==> src/rtl/muldiv_sequencer.sv <==
// Sequencer for the shared multi-cycle multiply/divide units: issues init pulses,
// waits out the unit latency, commits HI/LO and reports completion or divide-by-zero.
module muldiv_sequencer #(
    parameter int MULT_CYCLES = 32,
    parameter int DIV_CYCLES  = 32,
    parameter int CNT_W       = 6
) (
    input  logic        clk,
    input  logic        reset,
    input  logic        start_mult,
    input  logic        start_div,
    input  logic [31:0] divisor,
    input  logic        abort,
    output logic        initMult,
    output logic        initDiv,
    output logic        OPhi,
    output logic        OPLow,
    output logic        HIWrite,
    output logic        LOWrite,
    output logic        busy,
    output logic        done,
    output logic        div_zero
);

    typedef enum logic [2:0] {
        ST_IDLE  = 3'd0,
        ST_RUN   = 3'd1,
        ST_WRITE = 3'd2,
        ST_DONE  = 3'd3,
        ST_DZERO = 3'd4
    } state_e;

    localparam logic [CNT_W-1:0] MULT_LOAD = CNT_W'(MULT_CYCLES - 1);
    localparam logic [CNT_W-1:0] DIV_LOAD  = CNT_W'(DIV_CYCLES - 1);

    state_e           state_q, state_d;
    logic [CNT_W-1:0] cnt_q, cnt_d;
    logic             op_q, op_d;

    logic init_mult_q, init_mult_d;
    logic init_div_q, init_div_d;
    logic op_sel_q, op_sel_d;
    logic hilo_write_q, hilo_write_d;
    logic busy_q, busy_d;
    logic done_q, done_d;
    logic div_zero_q, div_zero_d;

    // Next-state, counter and op-latch logic; abort from any active state wins over everything.
    always_comb begin
        state_d = state_q;
        cnt_d   = cnt_q;
        op_d    = op_q;
        if (abort && (state_q != ST_IDLE)) begin
            state_d = ST_IDLE;
            cnt_d   = {CNT_W{1'b0}};
        end else begin
            case (state_q)
                ST_IDLE: begin
                    if (abort) begin
                        state_d = ST_IDLE;
                    end else if (start_mult) begin
                        op_d    = 1'b1;
                        cnt_d   = MULT_LOAD;
                        state_d = ST_RUN;
                    end else if (start_div) begin
                        if (divisor != 32'd0) begin
                            op_d    = 1'b0;
                            cnt_d   = DIV_LOAD;
                            state_d = ST_RUN;
                        end else begin
                            state_d = ST_DZERO;
                        end
                    end else begin
                        state_d = ST_IDLE;
                    end
                end
                ST_RUN: begin
                    if (cnt_q == {CNT_W{1'b0}}) begin
                        state_d = ST_WRITE;
                    end else begin
                        cnt_d = cnt_q - CNT_W'(1);
                    end
                end
                ST_WRITE: state_d = ST_DONE;
                ST_DONE:  state_d = ST_IDLE;
                ST_DZERO: state_d = ST_IDLE;
                default: begin
                    state_d = ST_IDLE;
                    cnt_d   = {CNT_W{1'b0}};
                end
            endcase
        end
    end

    // Output decode from next-state values so every output leaves a flop one cycle later.
    always_comb begin
        init_mult_d  = 1'b0;
        init_div_d   = 1'b0;
        hilo_write_d = 1'b0;
        done_d       = 1'b0;
        div_zero_d   = 1'b0;
        busy_d       = (state_d != ST_IDLE);
        op_sel_d     = op_d;
        case (state_d)
            ST_RUN: begin
                // The counter only decreases in RUN, so the load value marks the first cycle.
                init_mult_d = op_d && (cnt_d == MULT_LOAD);
                init_div_d  = !op_d && (cnt_d == DIV_LOAD);
            end
            ST_WRITE: hilo_write_d = 1'b1;
            ST_DONE:  done_d = 1'b1;
            ST_DZERO: begin
                done_d     = 1'b1;
                div_zero_d = 1'b1;
            end
            default: begin
                done_d = 1'b0;
            end
        endcase
    end

    // State, counter and op latch registers.
    always_ff @(posedge clk or negedge reset) begin
        if (!reset) begin
            state_q <= ST_IDLE;
            cnt_q   <= {CNT_W{1'b0}};
            op_q    <= 1'b0;
        end else begin
            state_q <= state_d;
            cnt_q   <= cnt_d;
            op_q    <= op_d;
        end
    end

    // Output registers.
    always_ff @(posedge clk or negedge reset) begin
        if (!reset) begin
            init_mult_q  <= 1'b0;
            init_div_q   <= 1'b0;
            op_sel_q     <= 1'b0;
            hilo_write_q <= 1'b0;
            busy_q       <= 1'b0;
            done_q       <= 1'b0;
            div_zero_q   <= 1'b0;
        end else begin
            init_mult_q  <= init_mult_d;
            init_div_q   <= init_div_d;
            op_sel_q     <= op_sel_d;
            hilo_write_q <= hilo_write_d;
            busy_q       <= busy_d;
            done_q       <= done_d;
            div_zero_q   <= div_zero_d;
        end
    end

    assign initMult = init_mult_q;
    assign initDiv  = init_div_q;
    assign OPhi     = op_sel_q;
    assign OPLow    = op_sel_q;
    assign HIWrite  = hilo_write_q;
    assign LOWrite  = hilo_write_q;
    assign busy     = busy_q;
    assign done     = done_q;
    assign div_zero = div_zero_q;

endmodule

==> config.mk <==
export PLATFORM = asap7
export DESIGN_NAME = muldiv_sequencer
export DESIGN_NICKNAME = d
export VERILOG_FILES = /design/src/rtl/muldiv_sequencer.sv
export SDC_FILE = /design/constraint.sdc
export NUM_CORES = 1
export LEC_CHECK = 0
export BUFFER_PORTS_ARGS = -buffer_cell BUFx4_ASAP7_75t_R
export CAP_MARGIN = 20
export CELL_PAD_IN_SITES_DETAIL_PLACEMENT = 1
export CELL_PAD_IN_SITES_GLOBAL_PLACEMENT = 2
export CORE_MARGIN = 2
export CORE_UTILIZATION = 26
export CORNER = WC
export CTS_CLUSTER_SIZE = 8
export DETAILED_ROUTE_END_ITERATION = 10
export PLACE_DENSITY = 0.73
export SLEW_MARGIN = 15
export SYNTH_ARGS = -nofsm -noshare
export SYNTH_HDL_FRONTEND = slang
export SYNTH_SLANG_ARGS = --single-unit
==> constraint.sdc <==
# times in ps, capacitances in fF
create_clock -name clk -period 375 [get_ports clk]
set_input_delay 56.25 -clock clk [delete_from_list [all_inputs] [get_ports clk]]
set_output_delay 56.25 -clock clk [all_outputs]
set_load 2 [all_outputs]
==> summary.md, run 1 <==
| Metric | Value |
|---|---|
| Clock Path Buffers | `2` |
| Share of flip-flops with an asynchronous set or reset | `100%` |
| Sequential Power Share | `22.1%` |
| Required time of the critical path | `413 ps` |
| CORE AREA | `51.2 um^2` |
| PnR worst setup slack | `-56.6 ps` |
| Max-slew violation count | `0` |
| Final Util | `47.4%` |
| Final hold vios | `0` |
| Failing checks | `setup timing` |
| H-tree depth | `1` |
| Slew headroom | `72.1%` |
| Least-Margin Pin Slew | `89.2 ps` |
| Number of routed nets with antenna violations | `0` |
| Startpoint types | `register` |
| Gr usage total | `4.54%` |
| Iter 0 DRT Violations | `28` |
| Vias per std cell | `5.54` |
| Worst setup startpoint | `cnt_q[1]` |
| Root Driver | `BUFx2` |
| Peak supply drop | `1.99 mV` |
| Seq/Total Area, Yosys | `40.5%` |
| Max Fclk | `2320 MHz` |
| Worst path slowest cell | `DFFASRHQNx1` |
| Max FO, Critical Path | `5` |
| # IOs | `46` |
| CP most frequent cell | `AND5x1` |
| CP arrival | `470 ps` |
| Dpl cells | `244` |
| Clock power share | `10.6%` |
| Ratio of cells with drive above 1 in the final layout | `52.9%` |
| Power, Total | `0.000258 W` |
| Logic pwr share | `67.3%` |
| Vias in the first global route | `1453` |
| Max_cap viols | `0` |
| Fin Clk Skew | `4.93 ps` |
| CTS Buf Count | `3` |
| Area Overhead vs Synth | `72.7%` |
| Die area | `129 um^2` |
| Setup WS pre-CTS | `-65.6 ps` |
| Worst skew pair latency | `64 ps` |
| ANT cells | `0` |
| Via count | `1417` |
| RSZ-0062 raised after global routing | `yes` |
| Distinct cells, synth | `28` |
| Critical path class | `reg2reg` |
| Type of destination of the critical path | `register` |
| Final Instance Count excl. Fillers | `256` |
| DPL Wire Length | `405 um` |
| Die Height | `11.4 um` |
| CTS tree | `done` |
| Power density over the cells | `10600 nW/um^2` |
| Post-synth top flop | `DFFASRHQNx1` |
| Final net count | `242` |
| Sw Share | `34.5%` |
| Final GP Congestion | `0.550` |
| Starting Density | `27.5%` |
| Fin crit period | `432 ps` |
| Number of core rows | `26` |
| Warnings, synthesis | `1` |
| Buffers added on ports | `45` |
| # DRC | `0` |
| First-pass GRT wire length | `721 um` |
| Synthesized area | `14.1 um^2` |
| Largest net degree at the start of global routing | `16` |
| Routed wire per std cell | `1.86 um` |
| Final Cycle Share | `115%` |
| Reg2Reg Launch Point | `cnt_q[1]` |
| Die X | `11.4 um` |
| HP Class | `in2async` |
| P_int | `0.000169 W` |
| # clock sinks | `15` |
| Post-Route WL | `475 um` |
| Setup-failing EPs final | `8` |
| Clk slew on worst S/H paths | `43 ps` |
| Grt ovf | `0` |
| Status | `finished, violations left` |
| Mapped Cells | `106` |
| #FFs+latches synth | `15` |
| Psw | `0.0000890 W` |
| Initial DRT Pass Iterations | `3` |
| Design area | `24.3 um^2` |
| Worst-path cell chain | `AND5x1 > AO32x1 > AO21x1 > AO221x1 > AND5x1 > AND4x1` |
| Avg Cell Area, Syn | `0.133 um^2` |
| Worst path max stage delay | `114 ps` |
| LEAKAGE | `281 nW` |
| Post-DP Area | `23.0 um^2` |
## synth_stat cells (2+ instances only)
cell type    number  area share [%]
AND2x2            5             3.1
AO21x1            6             3.7
AOI211x1          3             3.7
DFFASRHQNx1      15              40
OAI21x1           2             1.7
OR4x1             5             3.6
OR3x1             4             2.5
BUFx2             4             2.1
OA21x2            6             4.4
INVx1            18             5.6
AO221x1           3             3.1
NAND2x1           6             3.7
AND5x1            6             5.0
AND3x1            3             1.9
AND4x1            4             2.9
OR5x1             4             3.3
## per-layer routing
metal  global-route usage [%]  up-vias  routed length (um)
M3                       8.88       95                 225
M5                       1.50        0                  12
M6                          0        0                   0
M2                       7.48      744                 145
M1                          -      565                   -
M4                       4.53       13                  91
M7                          0        -                   0
## layout make-up
class | instances | area, um^2
flip-flops and latches | 15 | 5.69
fillers | 373 | 26.9
well taps | 52 | 1.52
clock buffers | 4 | 0.423
inverters | 19 | 0.846
repair buffers | 85 | 7.92
multi-input cells | 66 | 7.23
tie cells | 15 | 0.656
## cell usage in the layout (no fill, tap or decap), types with 4 or more instances in the layout
master       count
BUFx4           45
OR5x1            4
OR3x1            4
NAND2x1          5
OR4x1            5
AND5x1           6
BUFx6f           4
AND2x2           4
BUFx3            8
AO21x1           6
BUFx2           31
DFFASRHQNx1     15
OA21x2           6
INVx1           18
TIEHIx1         15
## critical path, delay by kind of cell (launching register included)
family / cells / cell delay [ps]
flops: 1 / 114
compound gates: 3 / 112
simple gates: 3 / 179
## path summary, 6_finish.rpt
path / endpoint / slack, ps / depth (start not counted)
max: initDiv / -57 / 6
min: cnt_q[5] / 14 / 2
max reg2reg: initDiv / -57 / 6
min reg2reg: cnt_q[5] / 110 / 2
max in group asynchronous: cnt_q[0] / 335 / 2
min in group clk: div_zero / 33 / 3
## sequential cells by signal, summed over array words and instances (netlist names)
signal	flops
HIWrite	1
OPLow	1
busy	1
cnt_q	6
div_zero	1
done	1
initDiv	1
initMult	1
state_q	2
## metrics by stage
stage	hold WS [ps]	TNS (ps)
3_3_place_gp	69.5	-593
4_1_cts	14.0	-180
3_5_place_dp	70.0	-627
6_report	13.8	-200
2_1_floorplan	28.0	-121
5_1_grt	11.2	-309
## what timing repair did
action | 4_1_cts | 5_1_grt
hold buffers | 1 | 0
pin swaps | 7 | 4
cloned | 0 | 1
endpoints found under the hold margin | 15 | 0
setup buffers | 3 | 4
endpoints found under the setup margin | 8 | 10
resized for setup | 6 | 5
## power groups by stage
stage / clock network [W] / registers, W / logic (W)
CTS: 0.0000277 / 0.0000567 / 0.000164
global route: 0.0000291 / 0.0000581 / 0.000182
detailed placement: 0 / 0.0000577 / 0.000157
finish: 0.0000274 / 0.0000572 / 0.000174
floorplan: 0 / 0.0000580 / 0.0000946
global placement: 0 / 0.0000572 / 0.000155
## logic make-up after synthesis
kind of cell / Yosys count / synth area share (%)
compound gates: 24 / 19.9
xor+xnor: 1 / 1.14
buf+inv: 24 / 8.71
flops: 15 / 40.5
other cells: 1 / 0.311
simple gates: 41 / 29.5
No activity file was read; power rests on OpenSTA's default activity.
==> run 2, diff against run 1 <==
--- a/config.mk
+++ b/config.mk
@@ -15,6 +15,7 @@
 export CTS_CLUSTER_SIZE = 8
 export DETAILED_ROUTE_END_ITERATION = 10
 export PLACE_DENSITY = 0.73
+export RECOVER_POWER = 50
 export SLEW_MARGIN = 15
 export SYNTH_ARGS = -nofsm -noshare
 export SYNTH_HDL_FRONTEND = slang
==> run 2 against run 1 <==
The run still ends with setup timing unresolved. Sequential power hardly changed. Total power hardly changed. Worst setup slack stayed put. Final cell count stayed put. First-iteration DRC count stayed put. Combinational power hardly changed. Design area is 0.12% lower. Clock-buffer cell count stayed put. Non-clock buffer count stayed put. Die area stayed put. Hold slack better by 3.2 ps. Largest cell class unchanged. Highest routed layer unchanged.
==> summary.md, run 2 (same netlist as run 1, synthesis figures left out) <==
| Metric | Value |
|---|---|
| Status | `finished, violations left` |
| Failing checks | `setup timing` |
| Setup-failing EPs final | `8 (unchanged)` |
| # DRC | `0 (unchanged)` |
| Type of destination of the critical path | `register` |
| Largest registers | `cnt_q x6, state_q x2` |
| Clock Path Buffers | `2 (unchanged)` |
| Required time of the critical path | `413 ps (about the same)` |
| Number of routed nets with antenna violations | `0 (unchanged)` |
| Post-Route WL | `475 um (unchanged)` |
| Grt ovf | `0 (unchanged)` |
| Max reg flops | `6 (unchanged)` |
| Reg2Reg Launch Point | `cnt_q[1]` |
| # clock sinks | `15 (unchanged)` |
| CTS tree | `done` |
| Final GP Congestion | `0.550 (unchanged)` |
| Iter 0 DRT Violations | `28 (unchanged)` |
| H-tree depth | `1 (unchanged)` |
| Initial DRT Pass Iterations | `3 (unchanged)` |
| CP most frequent cell | `AND5x1` |
| Max_cap viols | `0 (unchanged)` |
| Startpoint types | `register` |
| CTS Buf Count | `3 (unchanged)` |
| Max FO, Critical Path | `5 (unchanged)` |
| Die area | `129 um^2 (unchanged)` |
| Top cell family by delay on the critical path | `simple AND/OR/NAND/NOR gates` |
| Final hold vios | `0 (unchanged)` |
| Peak supply drop | `1.99 mV (about the same)` |
| Die X | `11.4 um (unchanged)` |
| Buffers added on ports | `45 (unchanged)` |
| Worst skew pair latency | `64 ps (about the same)` |
| Die Height | `11.4 um (unchanged)` |
| CP arrival | `470 ps (about the same)` |
| First-pass GRT wire length | `721 um (unchanged)` |
| Final net count | `242 (unchanged)` |
| Vias per std cell | `5.54 (unchanged)` |
| Gr usage total | `4.54% (unchanged)` |
| Worst path slowest cell | `DFFASRHQNx1` |
| ANT cells | `0 (unchanged)` |
| Final Instance Count excl. Fillers | `256 (unchanged)` |
| Slew headroom | `66.7% (-5.4 points)` |
| Final Cycle Share | `115% (unchanged)` |
| PnR worst setup slack | `-56.6 ps (unchanged)` |
| Max Fclk | `2320 MHz (unchanged)` |
| Ratio of cells with drive above 1 in the final layout | `52.9% (unchanged)` |
| Clk slew on worst S/H paths | `43 ps (about the same)` |
| Vias in the first global route | `1453 (unchanged)` |
| Fin crit period | `432 ps (unchanged)` |
| RSZ-0062 raised after global routing | `yes` |
| Worst setup startpoint | `cnt_q[1]` |
| Commonest non-fill, non-tap cells in the layout | `BUFx4, BUFx2, INVx1` |
| Fin Clk Skew | `4.93 ps (unchanged)` |
| HP Class | `in2async` |
| DPL Wire Length | `405 um (unchanged)` |
| Critical path buffer and inverter count | `0 (unchanged)` |
| Dpl cells | `244 (unchanged)` |
| Worst-path cell chain | `AND5x1 > AO32x1 > AO21x1 > AO221x1 > AND5x1 > AND4x1` |
| Via count | `1417 (unchanged)` |
| Root Driver | `BUFx2` |
| Number of core rows | `26 (unchanged)` |
| Critical path class | `reg2reg` |
| Final setup TNS | `-200 ps (unchanged)` |
| Area Overhead vs Synth | `72.5%` |
| Most common cell after layout, fill and taps aside | `BUFx4` |
| Worst path max stage delay | `114 ps (about the same)` |
| Starting Density | `27.5% (unchanged)` |
| Largest net degree at the start of global routing | `16 (unchanged)` |
| # IOs | `46 (unchanged)` |
| Max-slew violation count | `0 (unchanged)` |
| Filler instances | `374 (+0.27%)` |
| CORE AREA | `51.2 um^2 (unchanged)` |
| Most flops, register | `cnt_q` |
| Power density over the cells | `10700 nW/um^2 (about the same)` |
| LEAKAGE | `281 nW (-0.25%)` |
| Least-Margin Pin Slew | `106 ps (+17.3 ps)` |
| Routed wire per std cell | `1.86 um (unchanged)` |
==> run 2: cell count changes in the layout (fill, tap and decap cells not counted) <==
cell | before | now
BUFx2 | 31 | 32
BUFx4 | 45 | 44
==> run 2: final timing paths <==
check	endpoint	slack, ps	cells after the start
hold reg to reg	cnt_q[5]	110	2
setup reg to reg	initDiv	-57	6
min in group clk	div_zero	33	3
hold / removal	cnt_q[5]	17	2
setup / recovery	initDiv	-57	6
max in group asynchronous	cnt_q[0]	325	2
==> run 2: area by class of cell <==
class	instances	area, um^2	share of cell area (%)
flip-flops and latches	15	5.69	23.5
well taps	52	1.52	6.25
inverters	19	0.846	3.49
tie cells	15	0.656	2.71
clock buffers	4	0.423	1.74
multi-input cells	66	7.23	29.8
repair buffers	85	7.89	32.5
==> run 2: repair_timing <==
item                       4_1_cts  5_1_grt
pin swaps                        7        4
setup buffers                    3        4
hold endpoints to repair        15        0
cloned                           0        1
hold buffers                     1        0
resized for setup                6        5
setup endpoints to repair        8       10
==> run 2: worst reg2reg max path: stages, from the launching register on <==
cell         delay [ps]
DFFASRHQNx1         114
AND5x1               72
AO32x1               39
AO21x1               35
AO221x1              38
AND5x1               59
AND4x1               48
==> run 2: stage by stage <==
stage | area [um^2] | hold slack (ps) | power (W) | utilization [%] | setup slack [ps]
2_1_floorplan | 14.7 | 28.0 | 0.000153 | - | -46.8
3_3_place_gp | 23.0 | 69.5 | 0.000213 | 44.9 | -61.1
3_5_place_dp | 23.0 | 70.0 | 0.000214 | 44.9 | -65.6
4_1_cts | 23.8 | 14.0 | 0.000249 | 46.4 | -56.8
5_1_grt | 24.2 | 17.1 | 0.000269 | 47.4 | -68.8
6_report | 24.2 | 17.0 | 0.000258 | 47.4 | -56.6
==> run 2: report_power, final <==
part	switching, W	internal (W)	total (W)
Combinational	0.0000675	0.000106	0.000174
Clock	0.0000123	0.0000151	0.0000274
Sequential	0.00000928	0.0000478	0.0000572
Total	0.0000890	0.000169	0.000258
==> run 2: layer usage <==
| layer | global-route usage, % | vias up | routed length [um] |
|---|---|---|---|
| M2 | 7.48 | 744 | 145 |
| M5 | 1.50 | 0 | 12 |
| M6 | 0 | 0 | 0 |
| M1 | - | 565 | - |
| M4 | 4.53 | 13 | 91 |
| M3 | 8.88 | 95 | 225 |
| M7 | 0 | - | 0 |
==> run 3, diff against run 2 <==
--- a/config.mk
+++ b/config.mk
@@ -16,6 +16,7 @@
 export DETAILED_ROUTE_END_ITERATION = 10
 export PLACE_DENSITY = 0.73
 export RECOVER_POWER = 50
+export REMOVE_ABC_BUFFERS = 1
 export SLEW_MARGIN = 15
 export SYNTH_ARGS = -nofsm -noshare
 export SYNTH_HDL_FRONTEND = slang
==> run 3 against run 2 <==
The flow still finishes with violations (setup timing). Largest cell class is now multi-input combinational cells. Routed wire length unchanged. Clock skew grew 0.054 ps. Via count did not move. Register-to-register slack hardly changed. Clock-buffer cell count unchanged.
==> summary.md, run 3 (same netlist as run 1, synthesis figures left out) <==
| Metric | Value |
|---|---|
| Status | `finished, violations left` |
| Failing checks | `setup timing` |
| CP arrival | `468 ps (about the same)` |
| Largest net degree at the start of global routing | `16 (unchanged)` |
| Peak supply drop | `2.06 mV (+3.6%)` |
| Most flops, register | `cnt_q` |
| Most common cell after layout, fill and taps aside | `BUFx4` |
| Clock Path Buffers | `2 (unchanged)` |
| CP most frequent cell | `AND4x1` |
| Power density over the cells | `10200 nW/um^2 (-4.5%)` |
| CTS Buf Count | `3 (unchanged)` |
| Startpoint types | `register` |
| Final hold vios | `0 (unchanged)` |
| Filler instances | `362 (-3.2%)` |
| Vias in the first global route | `1477 (+1.7%)` |
| First-pass GRT wire length | `741 um (+2.8%)` |
| Largest registers | `cnt_q x6, state_q x2` |
| Max reg flops | `6 (unchanged)` |
| Logic pwr share | `66.5% (-0.8 points)` |
| Clock power share | `10.9% (+0.3 points)` |
| Initial DRT Pass Iterations | `4 (+1)` |
| Clk slew on worst S/H paths | `41 ps (-2 ps)` |
| CORE AREA | `51.2 um^2 (unchanged)` |
| ANT cells | `0 (unchanged)` |
| PnR worst setup slack | `-56.5 ps (+0.0982 ps)` |
| Starting Density | `27.5% (unchanged)` |
| Psw | `0.0000892 W (+0.20%)` |
| Worst-path cell chain | `AND4x1 > AOI211x1 > BUFx3 > OR3x1 > AO21x1 > AND5x1 > AND4x1` |
| Design area | `24.3 um^2 (+0.42%)` |
| R2R Setup Slk | `-57 ps (about the same)` |
| Max_cap viols | `0 (unchanged)` |
| Critical path buffer and inverter count | `1 (+1)` |
| Reg2Reg Launch Point | `cnt_q[1]` |
| Fin crit period | `432 ps (-0.0982 ps)` |
| # DRC | `0 (unchanged)` |
| Gr usage total | `4.65% (+0.11 points)` |
| Worst path max stage delay | `112 ps (-2 ps)` |
| Area Overhead vs Synth | `73.2%` |
| Final GP Congestion | `0.563 (+2.3%)` |
| Routed wire per std cell | `1.88 um (+1.6%)` |
| Max FO, Critical Path | `4 (-1)` |
| Setup-failing EPs final | `4 (-4)` |
| Vias per std cell | `5.62 (+1.6%)` |
| Worst path slowest cell | `DFFASRHQNx1` |
| Sequential Power Share | `22.5% (+0.4 points)` |
| Sw Share | `36.0% (+1.6 points)` |
| CTS tree | `done` |
| Iter 0 DRT Violations | `27 (-3.6%)` |
| Worst r2r dst | `initDiv` |
| Critical path class | `reg2reg` |
| RSZ-0062 raised after global routing | `yes` |
| Max Fclk | `2320 MHz (about the same)` |
| Die X | `11.4 um (unchanged)` |
| Top cell family by delay on the critical path | `simple AND/OR/NAND/NOR gates` |
| Final Cycle Share | `115% (about the same)` |
| Commonest non-fill, non-tap cells in the layout | `BUFx4, BUFx2, INVx1` |
| Root Driver | `BUFx2` |
| Die area | `129 um^2 (unchanged)` |
| Stages on worst setup path | `7 (+1)` |
| Post-Route WL | `475 um (unchanged)` |
| Worst skew pair latency | `64 ps (about the same)` |
| Max-slew violation count | `0 (unchanged)` |
| R2R depth | `7 (+1)` |
| Grt ovf | `0 (unchanged)` |
| Number of routed nets with antenna violations | `0 (unchanged)` |
| Buffers added on ports | `45 (unchanged)` |
| Required time of the critical path | `412 ps (about the same)` |
| Die Height | `11.4 um (unchanged)` |
| Final net count | `238 (-1.7%)` |
| Slew headroom | `66.4% (-0.34 points)` |
| Via count | `1417 (unchanged)` |
| Post-DP Area | `22.5 um^2 (-1.9%)` |
| P_int | `0.000158 W (-6.4%)` |
| DPL Wire Length | `411 um (+1.6%)` |
| Number of core rows | `26 (unchanged)` |
| # IOs | `46 (unchanged)` |
| Type of destination of the critical path | `register` |
| Power, Total | `0.000248 W (-4.1%)` |
| LEAKAGE | `276 nW (-1.5%)` |
| HP Class | `in2async` |
| # clock sinks | `15 (unchanged)` |
| Least-Margin Pin Slew | `108 ps (+1.09 ps)` |
| Fin Clk Skew | `4.98 ps (+0.0541 ps)` |
| H-tree depth | `1 (unchanged)` |
| Ratio of cells with drive above 1 in the final layout | `54.0% (+1.1 points)` |
==> run 3: changes by cell type in the layout (fill, tap and decap cells not counted), sizes merged <==
cell / delta
BUF: -4
==> run 3: per-stage QoR <==
stage / util, % / cells / setup slack (ps) / setup TNS [ps] / hold WS (ps)
final: 47.6 / 252 / -56.5 / -148 / 17.8
after global routing: 47.6 / 252 / -67.5 / -201 / 17.1
after CTS: 46.9 / 249 / -52.5 / -148 / 13.1
after detailed placement: 44.0 / 239 / -78.8 / -699 / 70.1
after global placement: 44.0 / 239 / -75.6 / -647 / 69.2
after floorplan: - / 115 / -68.0 / -197 / 28.0
==> run 3: worst max-delay path by stage <==
stage | from | end | slack (ps)
floorplan | state_q[1] | initDiv | -68
detailed placement | divisor[5] | initMult | -79
finish | cnt_q[1] | initDiv | -57
global route | cnt_q[0] | initDiv | -68
CTS | cnt_q[1] | initDiv | -53
global placement | divisor[5] | initMult | -76
==> run 3: power groups by stage <==
stage / registers (W) / clock network, W / logic (W)
floorplan: 0.0000612 / 0 / 0.0000884
global placement: 0.0000566 / 0 / 0.000151
detailed placement: 0.0000570 / 0 / 0.000153
CTS: 0.0000560 / 0.0000275 / 0.000162
global route: 0.0000569 / 0.0000287 / 0.000172
finish: 0.0000558 / 0.0000270 / 0.000165
==> run 3: final cells by class <==
| type | count | area (um^2) | area share [%] |
|---|---|---|---|
| Sequential cell | 15 | 5.69 | 23.4 |
| Multi-Input combinational cell | 66 | 7.70 | 31.6 |
| Tie cell | 15 | 0.656 | 2.69 |
| Inverter | 19 | 0.860 | 3.53 |
| Timing Repair Buffer | 81 | 7.51 | 30.8 |
| Tap cell | 52 | 1.52 | 6.23 |
| Clock buffer | 4 | 0.423 | 1.74 |
==> run 3: repair_timing <==
| action | CTS | global route |
|---|---|---|
| gates cloned | 0 | 0 |
| resized for setup | 7 | 5 |
| pin swaps | 9 | 10 |
| endpoints found under the setup margin | 5 | 12 |
| setup buffers | 5 | 3 |
| hold buffers | 1 | 0 |
| hold endpoints to repair | 15 | 0 |
==> run 3: metal layers <==
metal,global-route usage [%],vias to the layer above,routed length (um)
M1,-,557,-
M2,8.08,754,153
M3,9.24,95,220
M4,4.15,11,89
M5,1.34,0,11
M6,0,0,0
M7,0,-,0
